$ cat config.mk
export PLATFORM = ihp-sg13g2
export DESIGN_NAME = multi_driver_resolver_flat
export DESIGN_NICKNAME = d
export VERILOG_FILES = /design/src/rtl/multi_driver_resolver_if.sv /design/src/rtl/multi_driver_resolver.sv /design/src/flat_wrapper.sv
export SDC_FILE = /design/constraint.sdc
export NUM_CORES = 1
export LEC_CHECK = 0
export BUFFER_PORTS_ARGS = -buffer_cell sg13g2_buf_2
export CORE_UTILIZATION = 47
export CTS_CLUSTER_SIZE = 6
export DETAILED_ROUTE_END_ITERATION = 12
export PLACE_DENSITY = 0.69
export REMOVE_ABC_BUFFERS = 1
export SETUP_SLACK_MARGIN = 0.2
export SLEW_MARGIN = 20
export SYNTH_ARGS = -nofsm -noshare
export SYNTH_HDL_FRONTEND = slang
export SYNTH_SLANG_ARGS = --single-unit
$ cat constraint.sdc
create_clock -name clk -period 1.7 [get_ports clk]
set_input_delay 0.34 -clock clk [delete_from_list [all_inputs] [get_ports clk]]
set_output_delay 0.34 -clock clk [all_outputs]
set_load 0.02 [all_outputs]
$ cat src/rtl/multi_driver_resolver_if.sv
// Valid/ready bundle for the multi-driver net resolver.
// master = stimulus/checker side, slave = resolver.
interface multi_driver_resolver_if #(
   parameter int NDRV = 3,
   parameter int W    = 4,
   parameter int CW   = 8
);
   logic                in_valid;
   logic                in_ready;
   logic [2:0]          mode;
   logic [NDRV*W*2-1:0] drv_code;
   logic                clr_cnt;
   logic                out_valid;
   logic                out_ready;
   logic [W*2-1:0]      res_code;
   logic [W-1:0]        out_conflict;
   logic                out_mode_err;
   logic [CW-1:0]       conflict_cnt;

   modport master (
      output in_valid, mode, drv_code, clr_cnt, out_ready,
      input  in_ready, out_valid, res_code, out_conflict,
      input  out_mode_err, conflict_cnt
   );

   modport slave (
      input  in_valid, mode, drv_code, clr_cnt, out_ready,
      output in_ready, out_valid, res_code, out_conflict,
      output out_mode_err, conflict_cnt
   );
endinterface

$ cat src/rtl/multi_driver_resolver.sv
// Registered N-driver four-state net resolver (wire/wand/wor/tri1/tri0/trireg).
// Codes: 00=0 01=1 10=z 11=x; one-cycle latency valid/ready output stage.
module multi_driver_resolver #(
   parameter int NDRV  = 3,
   parameter int W     = 4,
   parameter int DECAY = 3,
   parameter int CW    = 8
) (
   input logic                    clk,
   input logic                    rst_n,
   multi_driver_resolver_if.slave bus
);
   localparam int DW = $clog2(DECAY + 1);

   localparam logic [1:0] C0 = 2'b00;
   localparam logic [1:0] C1 = 2'b01;
   localparam logic [1:0] CZ = 2'b10;
   localparam logic [1:0] CX = 2'b11;

   localparam logic [2:0] M_WAND   = 3'd1;
   localparam logic [2:0] M_WOR    = 3'd2;
   localparam logic [2:0] M_TRI1   = 3'd3;
   localparam logic [2:0] M_TRI0   = 3'd4;
   localparam logic [2:0] M_TRIREG = 3'd5;

   localparam logic [CW-1:0] CMAX = '1;

   logic                    r_out_valid;
   logic [W-1:0][1:0]       r_res;
   logic [W-1:0]            r_conf;
   logic                    r_merr;
   logic [CW-1:0]           r_cnt;
   logic [W-1:0][1:0]       r_hold;
   logic [W-1:0][DW-1:0]    r_dec;

   logic                    w_in_ready;
   logic                    w_accept;
   logic                    w_mode_err;
   logic [W-1:0][1:0]       w_res;
   logic [W-1:0]            w_conf;
   logic [W-1:0][1:0]       w_hold_n;
   logic [W-1:0][DW-1:0]    w_dec_n;
   logic                    w_h0;
   logic                    w_h1;
   logic                    w_hx;
   logic [1:0]              w_c;
   logic [1:0]              w_wr;
   logic [DW-1:0]           w_inc;

   always_comb begin
      w_in_ready = !r_out_valid || bus.out_ready;
      w_accept   = bus.in_valid && w_in_ready;
      w_mode_err = (bus.mode > M_TRIREG);
      w_res      = '0;
      w_conf     = '0;
      w_hold_n   = r_hold;
      w_dec_n    = r_dec;
      w_h0       = 1'b0;
      w_h1       = 1'b0;
      w_hx       = 1'b0;
      w_c        = CZ;
      w_wr       = CZ;
      w_inc      = '0;
      for (int b = 0; b < W; b++) begin
         w_h0 = 1'b0;
         w_h1 = 1'b0;
         w_hx = 1'b0;
         for (int d = 0; d < NDRV; d++) begin
            w_c  = bus.drv_code[(d*W+b)*2 +: 2];
            w_h0 = w_h0 | (w_c == C0);
            w_h1 = w_h1 | (w_c == C1);
            w_hx = w_hx | (w_c == CX);
         end
         if (w_hx || (w_h0 && w_h1))
            w_wr = CX;
         else if (w_h1)
            w_wr = C1;
         else if (w_h0)
            w_wr = C0;
         else
            w_wr = CZ;
         w_inc = (r_dec[b] == DW'(DECAY)) ? r_dec[b]
                                           : r_dec[b] + 1'b1;
         w_conf[b] = w_h0 && w_h1;
         unique case (bus.mode)
            M_WAND: begin
               w_conf[b] = 1'b0;
               w_res[b]  = w_h0 ? C0 : w_hx ? CX : w_h1 ? C1 : CZ;
            end
            M_WOR: begin
               w_conf[b] = 1'b0;
               w_res[b]  = w_h1 ? C1 : w_hx ? CX : w_h0 ? C0 : CZ;
            end
            M_TRI1: w_res[b] = (w_wr == CZ) ? C1 : w_wr;
            M_TRI0: w_res[b] = (w_wr == CZ) ? C0 : w_wr;
            M_TRIREG: begin
               // undriven: stored charge survives until DECAY idle accepts
               if (w_wr == CZ) begin
                  w_dec_n[b] = w_inc;
                  if (w_inc == DW'(DECAY)) begin
                     w_hold_n[b] = CX;
                     w_res[b]    = CX;
                  end else begin
                     w_res[b] = r_hold[b];
                  end
               end else begin
                  w_hold_n[b] = w_wr;
                  w_dec_n[b]  = '0;
                  w_res[b]    = w_wr;
               end
            end
            default: w_res[b] = w_wr;
         endcase
      end
   end

   always_ff @(posedge clk) begin
      if (!rst_n) begin
         r_out_valid <= 1'b0;
         r_res       <= {W{CZ}};
         r_conf      <= '0;
         r_merr      <= 1'b0;
         r_cnt       <= '0;
         r_hold      <= {W{CX}};
         r_dec       <= '0;
      end else begin
         if (w_accept) begin
            r_out_valid <= 1'b1;
            r_res       <= w_res;
            r_conf      <= w_conf;
            r_merr      <= w_mode_err;
         end else if (bus.out_ready) begin
            r_out_valid <= 1'b0;
         end
         if (w_accept && bus.mode == M_TRIREG) begin
            r_hold <= w_hold_n;
            r_dec  <= w_dec_n;
         end
         if (bus.clr_cnt)
            r_cnt <= '0;
         else if (w_accept && |w_conf && r_cnt != CMAX)
            r_cnt <= r_cnt + 1'b1;
      end
   end

   assign bus.in_ready     = w_in_ready;
   assign bus.out_valid    = r_out_valid;
   assign bus.res_code     = r_res;
   assign bus.out_conflict = r_conf;
   assign bus.out_mode_err = r_merr;
   assign bus.conflict_cnt = r_cnt;
endmodule

$ cat src/flat_wrapper.sv
// flat-port wrapper written by rule: the top's interface ports become plain ports
module multi_driver_resolver_flat 
#(
   parameter int NDRV  = 3,
   parameter int W     = 4,
   parameter int DECAY = 3,
   parameter int CW    = 8
)
  (clk, rst_n, bus_in_valid, bus_mode, bus_drv_code, bus_clr_cnt, bus_out_ready, bus_in_ready, bus_out_valid, bus_res_code, bus_out_conflict, bus_out_mode_err, bus_conflict_cnt);
  multi_driver_resolver_if #(.NDRV(NDRV), .W(W), .CW(CW)) bus_i ();
  input logic clk;
  input logic rst_n;
  input wire logic [$bits(bus_i.in_valid)-1:0] bus_in_valid;
  input wire logic [$bits(bus_i.mode)-1:0] bus_mode;
  input wire logic [$bits(bus_i.drv_code)-1:0] bus_drv_code;
  input wire logic [$bits(bus_i.clr_cnt)-1:0] bus_clr_cnt;
  input wire logic [$bits(bus_i.out_ready)-1:0] bus_out_ready;
  output wire logic [$bits(bus_i.in_ready)-1:0] bus_in_ready;
  output wire logic [$bits(bus_i.out_valid)-1:0] bus_out_valid;
  output wire logic [$bits(bus_i.res_code)-1:0] bus_res_code;
  output wire logic [$bits(bus_i.out_conflict)-1:0] bus_out_conflict;
  output wire logic [$bits(bus_i.out_mode_err)-1:0] bus_out_mode_err;
  output wire logic [$bits(bus_i.conflict_cnt)-1:0] bus_conflict_cnt;
  assign bus_i.in_valid = bus_in_valid;
  assign bus_i.mode = bus_mode;
  assign bus_i.drv_code = bus_drv_code;
  assign bus_i.clr_cnt = bus_clr_cnt;
  assign bus_i.out_ready = bus_out_ready;
  assign bus_in_ready = bus_i.in_ready;
  assign bus_out_valid = bus_i.out_valid;
  assign bus_res_code = bus_i.res_code;
  assign bus_out_conflict = bus_i.out_conflict;
  assign bus_out_mode_err = bus_i.out_mode_err;
  assign bus_conflict_cnt = bus_i.conflict_cnt;
  multi_driver_resolver #(.NDRV(NDRV), .W(W), .DECAY(DECAY), .CW(CW)) u_core (.clk(clk), .rst_n(rst_n), .bus(bus_i));
endmodule
Word-level counts from Yosys, hierarchy flattened
Cells that the tools add are included.
- $add $sub $neg: 5
- order comparisons: 1
- equal/unequal tests: 42
- muxes and demuxes: 66
- bitwise operators: 25
- reduce and logical (&&, ||, !) cells: 31
- operator list (cell ; count):
    $mux 2 ; 56
    $eq 2x2->1 const B ; 24
    $pmux 2 s5 ; 4
    $eq 2x1->1 const B ; 12
    $logic_not 2->1 ; 12
    $or 1x1->1 ; 24
    $add 2x1->2 const B ; 4
    $add 8x1->8 const B ; 1
    $logic_and 1x1->1 ; 8
    $ne 8x8->1 const B ; 1
    $eq 3x2->1 const B ; 2
    $eq 3x3->1 const B ; 2
    $mux 1 ; 6
    $logic_or 1x1->1 ; 5
    $reduce_or 2->1 ; 2
    $reduce_or 4->1 ; 1
    $eq 3x1->1 const B ; 1
    $gt 3x3->1 const B ; 1
    $reduce_and 2->1 ; 1
    $reduce_bool 2->1 ; 1
    $logic_not 1->1 ; 1
    $not 1->1 ; 1
- register bits after elaboration: 38
- input port bits: 32
- output and inout bits: 23
- word-level logic and storage cells: 186

Longest topological paths before layout
Gate-level depths: netlist of run 1.
- depth after elaboration: 9
- mapped depth: 9
- mapped depth without buffers: 7

Worst setup path after synthesis of run 1
OpenSTA, ideal clock, no wires.
- path kind: input -> register
- start point: input port bus_drv_code[21]
- end point: register u_core.r_cnt[1] (netlist: u_core.bus.conflict_cnt[1])
- library setup time: 125 ps
- arrival: 1219 ps
- data required time: 1575 ps
- slack: 355 ps
- stages on the path: 9
- buffers on the path: 2
- cell sequence: buf_8 or2_1 and3_1 nor3_2 nor4_2 a221oi_1 buf_4 nand3_1 a21oi_1
- word-level cells in the longest chain between the ends: 7
- ends and longest elaborated chain (what ; RTL line ; text):
    start: declaration ; flat_wrapper.sv:15 ; input wire logic [$bits(bus_i.drv_code)-1:0] bus_drv_code;
    $eq 2x1->1 or $logic_not 2->1 (tied branches) ; multi_driver_resolver.sv:71, multi_driver_resolver.sv:70 ;
    $or 1x1->1 (on tied branches) ; multi_driver_resolver.sv:71, multi_driver_resolver.sv:70 ;
    $logic_and 1x1->1 * ; multi_driver_resolver.sv:84 ; w_conf[b] = w_h0 && w_h1;
    $mux 1 * ; multi_driver_resolver.sv:85 ; unique case (bus.mode)
    $reduce_or 4->1 * ; multi_driver_resolver.sv:141 ; else if (w_accept && |w_conf && r_cnt != CMAX)
    $logic_and 1x1->1 * (2 in series) ; multi_driver_resolver.sv:141 ;
    end signal: assignment ; multi_driver_resolver.sv:142 ; r_cnt <= r_cnt + 1'b1;
    end: declaration ; multi_driver_resolver.sv:32 ; logic [CW-1:0] r_cnt;
Every way passes the cells marked *; elsewhere a longest branch is shown, timed or not.
A chain may end at the register's enable or synchronous reset.

Final worst setup path of run 1
- start point: register u_core.r_cnt[0] (netlist: u_core.bus.conflict_cnt[0])
- end point: register u_core.r_cnt[4] (netlist: u_core.bus.conflict_cnt[4])
- word-level cells in the longest chain between the ends: 2
- ends and longest elaborated chain (what):
    parallel branches: the longest is 2 deep, another holds $add 8x1->8
Several ways; the timed one is not identified.

==> results of run 1 <==
## cells in the mapped netlist (all sizes together)
library cell	instances
a221oi	6
buf	38
or2	9
and3	4
nor3	35
xnor2	5
nand2	26
xor2	3
a21oi	63
a22oi	11
nor2	32
and4	1
nor2b	23
mux2	1
nor4	13
dfrbpq	38
o21ai	32
and2	16
nand3	9
or3	4
tiehi	1
nand4	6
nand2b	16
a21o	19
inv	20
nand3b	8
## state kept, by name, summed over array words and instances, names as in the netlist
| name | cells |
|---|---|
| u_core.bus.conflict_cnt | 8 |
| u_core.bus.out_conflict | 4 |
| u_core.bus.out_mode_err | 1 |
| u_core.bus.out_valid | 1 |
| u_core.bus.res_code | 8 |
| u_core.r_dec | 8 |
| u_core.r_hold | 8 |
## kinds of logic after synthesis
kind of cell           Yosys count  share of synthesized area
AND/OR/NAND/NOR                202                     0.3262
flip-flops                      38                     0.3122
AO/OA/AOI/OAI                  131                     0.2196
multiplexers                     1                   0.003042
XOR/XNOR                         8                    0.01947
other                            1                   0.001217
buffers and inverters           58                     0.1184
## worst max path at each step
stage / from / to / slack (ns) / cells after the start
2_1_floorplan: bus_out_ready / u_core.bus.res_code[3]$_SDFFE_PN1P_ / -0.09 / 6
3_3_place_gp: bus_drv_code[22] / u_core.bus.conflict_cnt[1]$_SDFFE_PP0P_ / 0.12 / 9
3_5_place_dp: bus_drv_code[18] / u_core.bus.conflict_cnt[2]$_SDFFE_PP0P_ / 0.08 / 9
4_1_cts: u_core.bus.conflict_cnt[0]$_SDFFE_PP0P_ / u_core.bus.conflict_cnt[4]$_SDFFE_PP0P_ / 0.29 / 8
5_1_grt: u_core.bus.conflict_cnt[0]$_SDFFE_PP0P_ / u_core.bus.conflict_cnt[4]$_SDFFE_PP0P_ / 0.23 / 8
6_report: u_core.bus.conflict_cnt[0]$_SDFFE_PP0P_ / u_core.bus.conflict_cnt[4]$_SDFFE_PP0P_ / 0.33 / 8
## cell type report
class,count,area [um2],area share
Clock buffer,9,130.6,0.01993
Clock inverter,2,10.89,0.001661
Multi-Input combinational cell,342,3389,0.5172
Inverter,20,108.9,0.01661
Tie cell,38,275.8,0.04208
Sequential cell,38,1862,0.2841
Timing Repair Buffer,93,776.6,0.1185
## worst register-to-register path, stage delays in order (launching register included)
cell and delay, ns:
dfrbpq_1 0.25, and3_2 0.18, and2_1 0.11, and2_1 0.11, and2_1 0.14, a221oi_1 0.10
buf_2 0.15, and2_1 0.11, nor3_1 0.10
## per-layer routing
| metal | vias up | global-route usage | share of wire |
|---|---|---|---|
| Metal1 | 1729 | - | - |
| Metal2 | 1475 | 0.2055 | 0.52 |
| Metal3 | 49 | 0.1249 | 0.45 |
| Metal4 | 2 | 0.001057 | 0.027 |
| Metal5 | - | 0 | 0.00016 |
## repair_timing
item                                    4_1_cts  5_1_grt
hold buffers                                  0        0
endpoints found under the setup margin        0        2
resized for setup                             0        1
## power by group
| part | internal (mW) | switching, mW | total, mW |
|---|---|---|---|
| logic | 0.147 | 0.227 | 0.374 |
| clock network | 0.198 | 0.215 | 0.413 |
| registers | 1.21 | 0.0120 | 1.22 |
## metrics by stage
step,cells,hold slack (ns)
floorplan,438,0.2775
global placement,531,0.2865
detailed placement,531,0.2957
CTS,542,0.2967
global route,542,0.2919
finish,542,0.3024
==> flow_summary.toml, run 1 <==
[worst_setup_path]
worstPathRequired_ns = 1.79
rrSetupSlack_ns = 0.33
criticalPathCategory = "reg -> reg"
r2r_cells = 8
crit_slowest_cell = "dfrbpq_1"
r2r_start = "u_core.bus.conflict_cnt[0]$_SDFFE_PP0P_"
cpPeakStageDelay_ns = 0.25
crit_family = "simple AND/OR/NAND/NOR gates"
critPathBufInv = 1
critPathLaunchType = "flip-flop"
worst_ep_arrival_time_ns = 1.46
critPathMaxFanout = 8
cp-end-kind = "flip-flop"
worstReg2RegEnd = "u_core.bus.conflict_cnt[4]$_SDFFE_PP0P_"
crit_chain = "and3_2, and2_1, and2_1, and2_1, a221oi_1, buf_2, and2_1, nor3_1"
cp_common_cell = "and2_1"

[synthesis]
synth_area_per_cell_um2 = 13.59
ys_warn_count = 1
yosysTopAreaCell = "dfrbpq_1"
synth_seq_cells = 38
postSynthCellCount = 439
netlist.area_leader.share = 0.3122
synth.area.top_cells = "dfrbpq_1 31%, a21oi_1 9.6%, o21ai_1 4.9%"
syn_area_um2 = 5964
yosysSeqAreaShare = 0.3122
synth_cell_types = 35

[die]
coreArea_um2 = 12310
die_height_um = 147.6
initial_core_util = 0.4844
die_w_um = 147.6
ios = 55
die_area_um2 = 21800
n_tap_cell = 0
rows = 29

[timing]
drv_slew = 0
post-route-period-util = 0.8051
finClkSkew_ns = 0.008739
fin_crit_ns = 1.369
setup_violations = 0
finalWorstSetupSlack_ns = 0.3313
worstMarginPinSlew_ns = 0.3082
fmax_ghz = 0.7306
fanout_violations = 0
hold_viol_final = 0
setup_tns_ns = 0
rsz0062_at_grt = "false"
relSlewSlack = 0.8771

[finish]
syn2layout_area_growth_pct = 9.887
finish.utilization = 0.5323
nets = 574
drive_above_1_share = 0.1624
layout_common_cells = "63 x a21oi_1, 56 x buf_2, 38 x dfrbpq_1, 38 x tiehi, 37 x buf_1"
fin_area_um2 = 6554
insertedDiodeCount = 0
final_common_cell = "a21oi_1"
n_fill_cell = 784

[clock_network]
cts_setup_buffers = 0
cts_tree = "built"
clock_latency_ns = 0.23
root_buffer = "buf_4"
clock-sinks = 38
clk_path_buf_depth = 2
path_clk_slew_ns = 0.04
cts-htree-levels = 3
cts_made_buffers = 9

[placed_design]
place_area_um2 = 6410
dpl.hpwl_um = 10030
place_ws_ns = 0.08073
port_buffers = 54
routabilityCongestion = 0.5451

[drt]
drc = 0
drt-initial-drc-count = 184
wl_metal4_um = 337
routed_wl_um = 12550
first_pass_iters = 4
vias_per_cell = 6.006
vias = 3255
metal2Wirelength_um = 6529
dr_wl_metal3_um = 5676
wl_per_cell_um = 23.15
postRouteAntennaNets = 0

[power_and_ir_drop]
ir_worst_vdd_uv = 4153
p_leak_nw = 373.9
powerDensity_nw_per_um2 = 306.7
report.power.total_mw = 2.010

[job]
max_cap_violations = 0

[global_routing]
grt_pass1_wl_um = 20300
antenna_found_initial = 0
grt_use_total = 0.08050
grt_overflow = 0
grt_pass1_vias = 3292
grt_max_degree = 9

[worst_hold_path]
hold-path-endpoint = "u_core.bus.out_conflict[1]$_SDFFE_PN0P_"
hold_class = "reg -> reg"
hp-start = "u_core.bus.out_conflict[1]$_SDFFE_PN0P_"
holdPathStages = 2

[status]
status = "completed"
No activity file was read; power rests on OpenSTA's default activity.
==> run 2, diff against run 1 <==
clock period = 1.3 ns   (was 1.7 ns; I/O delays follow)
==> flow_summary.toml, run 2 (synthesized netlist as in run 1, its figures left out) <==
[status]
status = "completed"

[global_routing]
grt_overflow = 0
grt_pass1_wl_um = 22440
antenna_found_initial = 0
grt_pass1_vias = 3727
grt_max_degree = 9
grt_use_total = 0.08814

[finish]
n_fill_cell = 643
final_common_cell = "buf_1"
finish.utilization = 0.6639
insertedDiodeCount = 0
fin_area_um2 = 8174
nets = 690
syn2layout_area_growth_pct = 37.06
regArea_um2 = 1863
layout_common_cells = "113 x buf_1, 73 x buf_2, 46 x a21oi_1"
multiInputGateArea_um2 = 3718
drive_above_1_share = 0.2766

[drt]
vias_per_cell = 5.766
first_pass_iters = 4
routed_wl_um = 14390
postRouteAntennaNets = 0
drt-initial-drc-count = 252
vias = 3794
wl_per_cell_um = 21.87
drc = 0

[clock_network]
cts_made_buffers = 9
clock_latency_ns = 0.22
clock-sinks = 38
root_buffer = "buf_4"
cts_tree = "built"
path_clk_slew_ns = 0.04
cts-htree-levels = 3
hold_buffers = 0
clk_path_buf_depth = 2

[worst_setup_path]
worst_ep_arrival_time_ns = 1.29
critPathBufInv = 1
criticalPathCategory = "reg -> reg"
r2r_start = "u_core.bus.conflict_cnt[0]$_SDFFE_PP0P_"
critPathLaunchType = "flip-flop"
critPathMaxFanout = 8
crit_family = "simple AND/OR/NAND/NOR gates"
worstPathRequired_ns = 1.39
crit_slowest_cell = "dfrbpq_1"
cp_common_cell = "and2_1"
cp-end-kind = "flip-flop"
worstReg2RegEnd = "u_core.bus.conflict_cnt[3]$_SDFFE_PP0P_"
cpPeakStageDelay_ns = 0.19
rrSetupSlack_ns = 0.1
r2r_cells = 8
crit_chain = "and3_2, and2_1, and2_1, and2_2, a221oi_1, buf_2, a21o_1, a21oi_2"

[job]
max_cap_violations = 0

[placed_design]
dpl.hpwl_um = 10840
place_area_um2 = 7087
routabilityCongestion = 0.5260
port_buffers = 54

[power_and_ir_drop]
p_leak_nw = 309.9
ir_worst_vdd_uv = 5231
powerDensity_nw_per_um2 = 342.5

[die]
die_w_um = 147.6
ios = 55
coreArea_um2 = 12310
rows = 29
die_height_um = 147.6
initial_core_util = 0.4844
n_tap_cell = 0
die_area_um2 = 21800

[timing]
drv_slew = 0
worstMarginPinSlew_ns = 0.2523
post-route-period-util = 0.9234
relSlewSlack = 0.8994
fmax_ghz = 0.8330
finClkSkew_ns = 0.004949
fanout_violations = 0
hold_viol_final = 0
rsz0062_at_grt = "true"
fin_crit_ns = 1.200
setup_violations = 0

[worst_hold_path]
holdPathStages = 3
hold_class = "in -> reg"
hold-path-endpoint = "u_core.bus.out_valid$_SDFFE_PN0P_"
hp-start = "bus_in_valid"
-- run 2: cell count changes in the layout (fill, tap and decap cells not counted), sizes merged --
cell / previous run / this run
buf: 102 / 218
-- run 2: layout make-up --
cell class	count	area share
multi-input combinational	342	0.4548
timing repair buffer	209	0.2528
sequential	38	0.2280
tie	38	0.03374
clock buffer	9	0.01598
inverter	20	0.01332
clock inverter	2	0.001332
-- run 2: worst register-to-register path: stages (launching register included) --
cell      delay (ns)
dfrbpq_1        0.19
and3_2          0.15
and2_1          0.10
and2_1          0.10
and2_2          0.11
a221oi_1        0.08
buf_2           0.15
a21o_1          0.13
a21oi_2         0.07
-- run 2: how the worst max path moves through the flow --
| stage | slack (ns) | cells past startpoint | startpoint | endpoint |
|---|---|---|---|---|
| after global routing | 0.01 | 10 | u_core.bus.conflict_cnt[0]$_SDFFE_PP0P_ | u_core.bus.conflict_cnt[5]$_SDFFE_PP0P_ |
| after floorplan | -0.41 | 6 | bus_out_ready | u_core.bus.res_code[3]$_SDFFE_PN1P_ |
| final | 0.1 | 8 | u_core.bus.conflict_cnt[0]$_SDFFE_PP0P_ | u_core.bus.conflict_cnt[3]$_SDFFE_PP0P_ |
| after detailed placement | -0.19 | 9 | bus_drv_code[6] | u_core.bus.conflict_cnt[3]$_SDFFE_PP0P_ |
| after CTS | 0.14 | 8 | u_core.bus.conflict_cnt[1]$_SDFFE_PP0P_ | u_core.bus.conflict_cnt[1]$_SDFFE_PP0P_ |
| after global placement | -0.12 | 9 | bus_drv_code[22] | u_core.bus.conflict_cnt[1]$_SDFFE_PP0P_ |
-- run 2: metrics by stage --
| step | power (mW) | hold WS [ns] | TNS [ns] | instances | worst slack (ns) |
|---|---|---|---|---|---|
| finish | 2.800 | 0.2309 | 0 | 658 | 0.09959 |
| global route | 2.940 | 0.2087 | 0 | 658 | 0.01273 |
| CTS | 2.742 | 0.2078 | 0 | 646 | 0.1350 |
| detailed placement | 2.165 | 0.2961 | -2.011 | 617 | -0.1940 |
| global placement | 2.150 | 0.2873 | -1.278 | 617 | -0.1240 |
| floorplan | 1.893 | 0.2775 | -7.738 | 438 | -0.4072 |
-- run 2: timing repair --
action / CTS / global route
hold endpoints to repair: 0 / 0
setup endpoints to repair: 17 / 32
setup buffers: 18 / 12
pin swaps: 24 / 50
resized for setup: 39 / 72
-- run 2: report_power, final --
| part | switching, mW | internal, mW |
|---|---|---|
| clock network | 0.271 | 0.258 |
| registers | 0.0148 | 1.58 |
| logic | 0.354 | 0.317 |
| total | 0.640 | 2.16 |
-- run 2: layer usage --
metal | GRT usage | share of wire | vias to the layer above | wire length [um]
Metal5 | 0 | 0 | - | 0
Metal1 | - | - | 1967 | -
Metal4 | 0.005285 | 0.058 | 0 | 836
Metal2 | 0.2323 | 0.54 | 1693 | 7726
Metal3 | 0.1280 | 0.40 | 134 | 5825
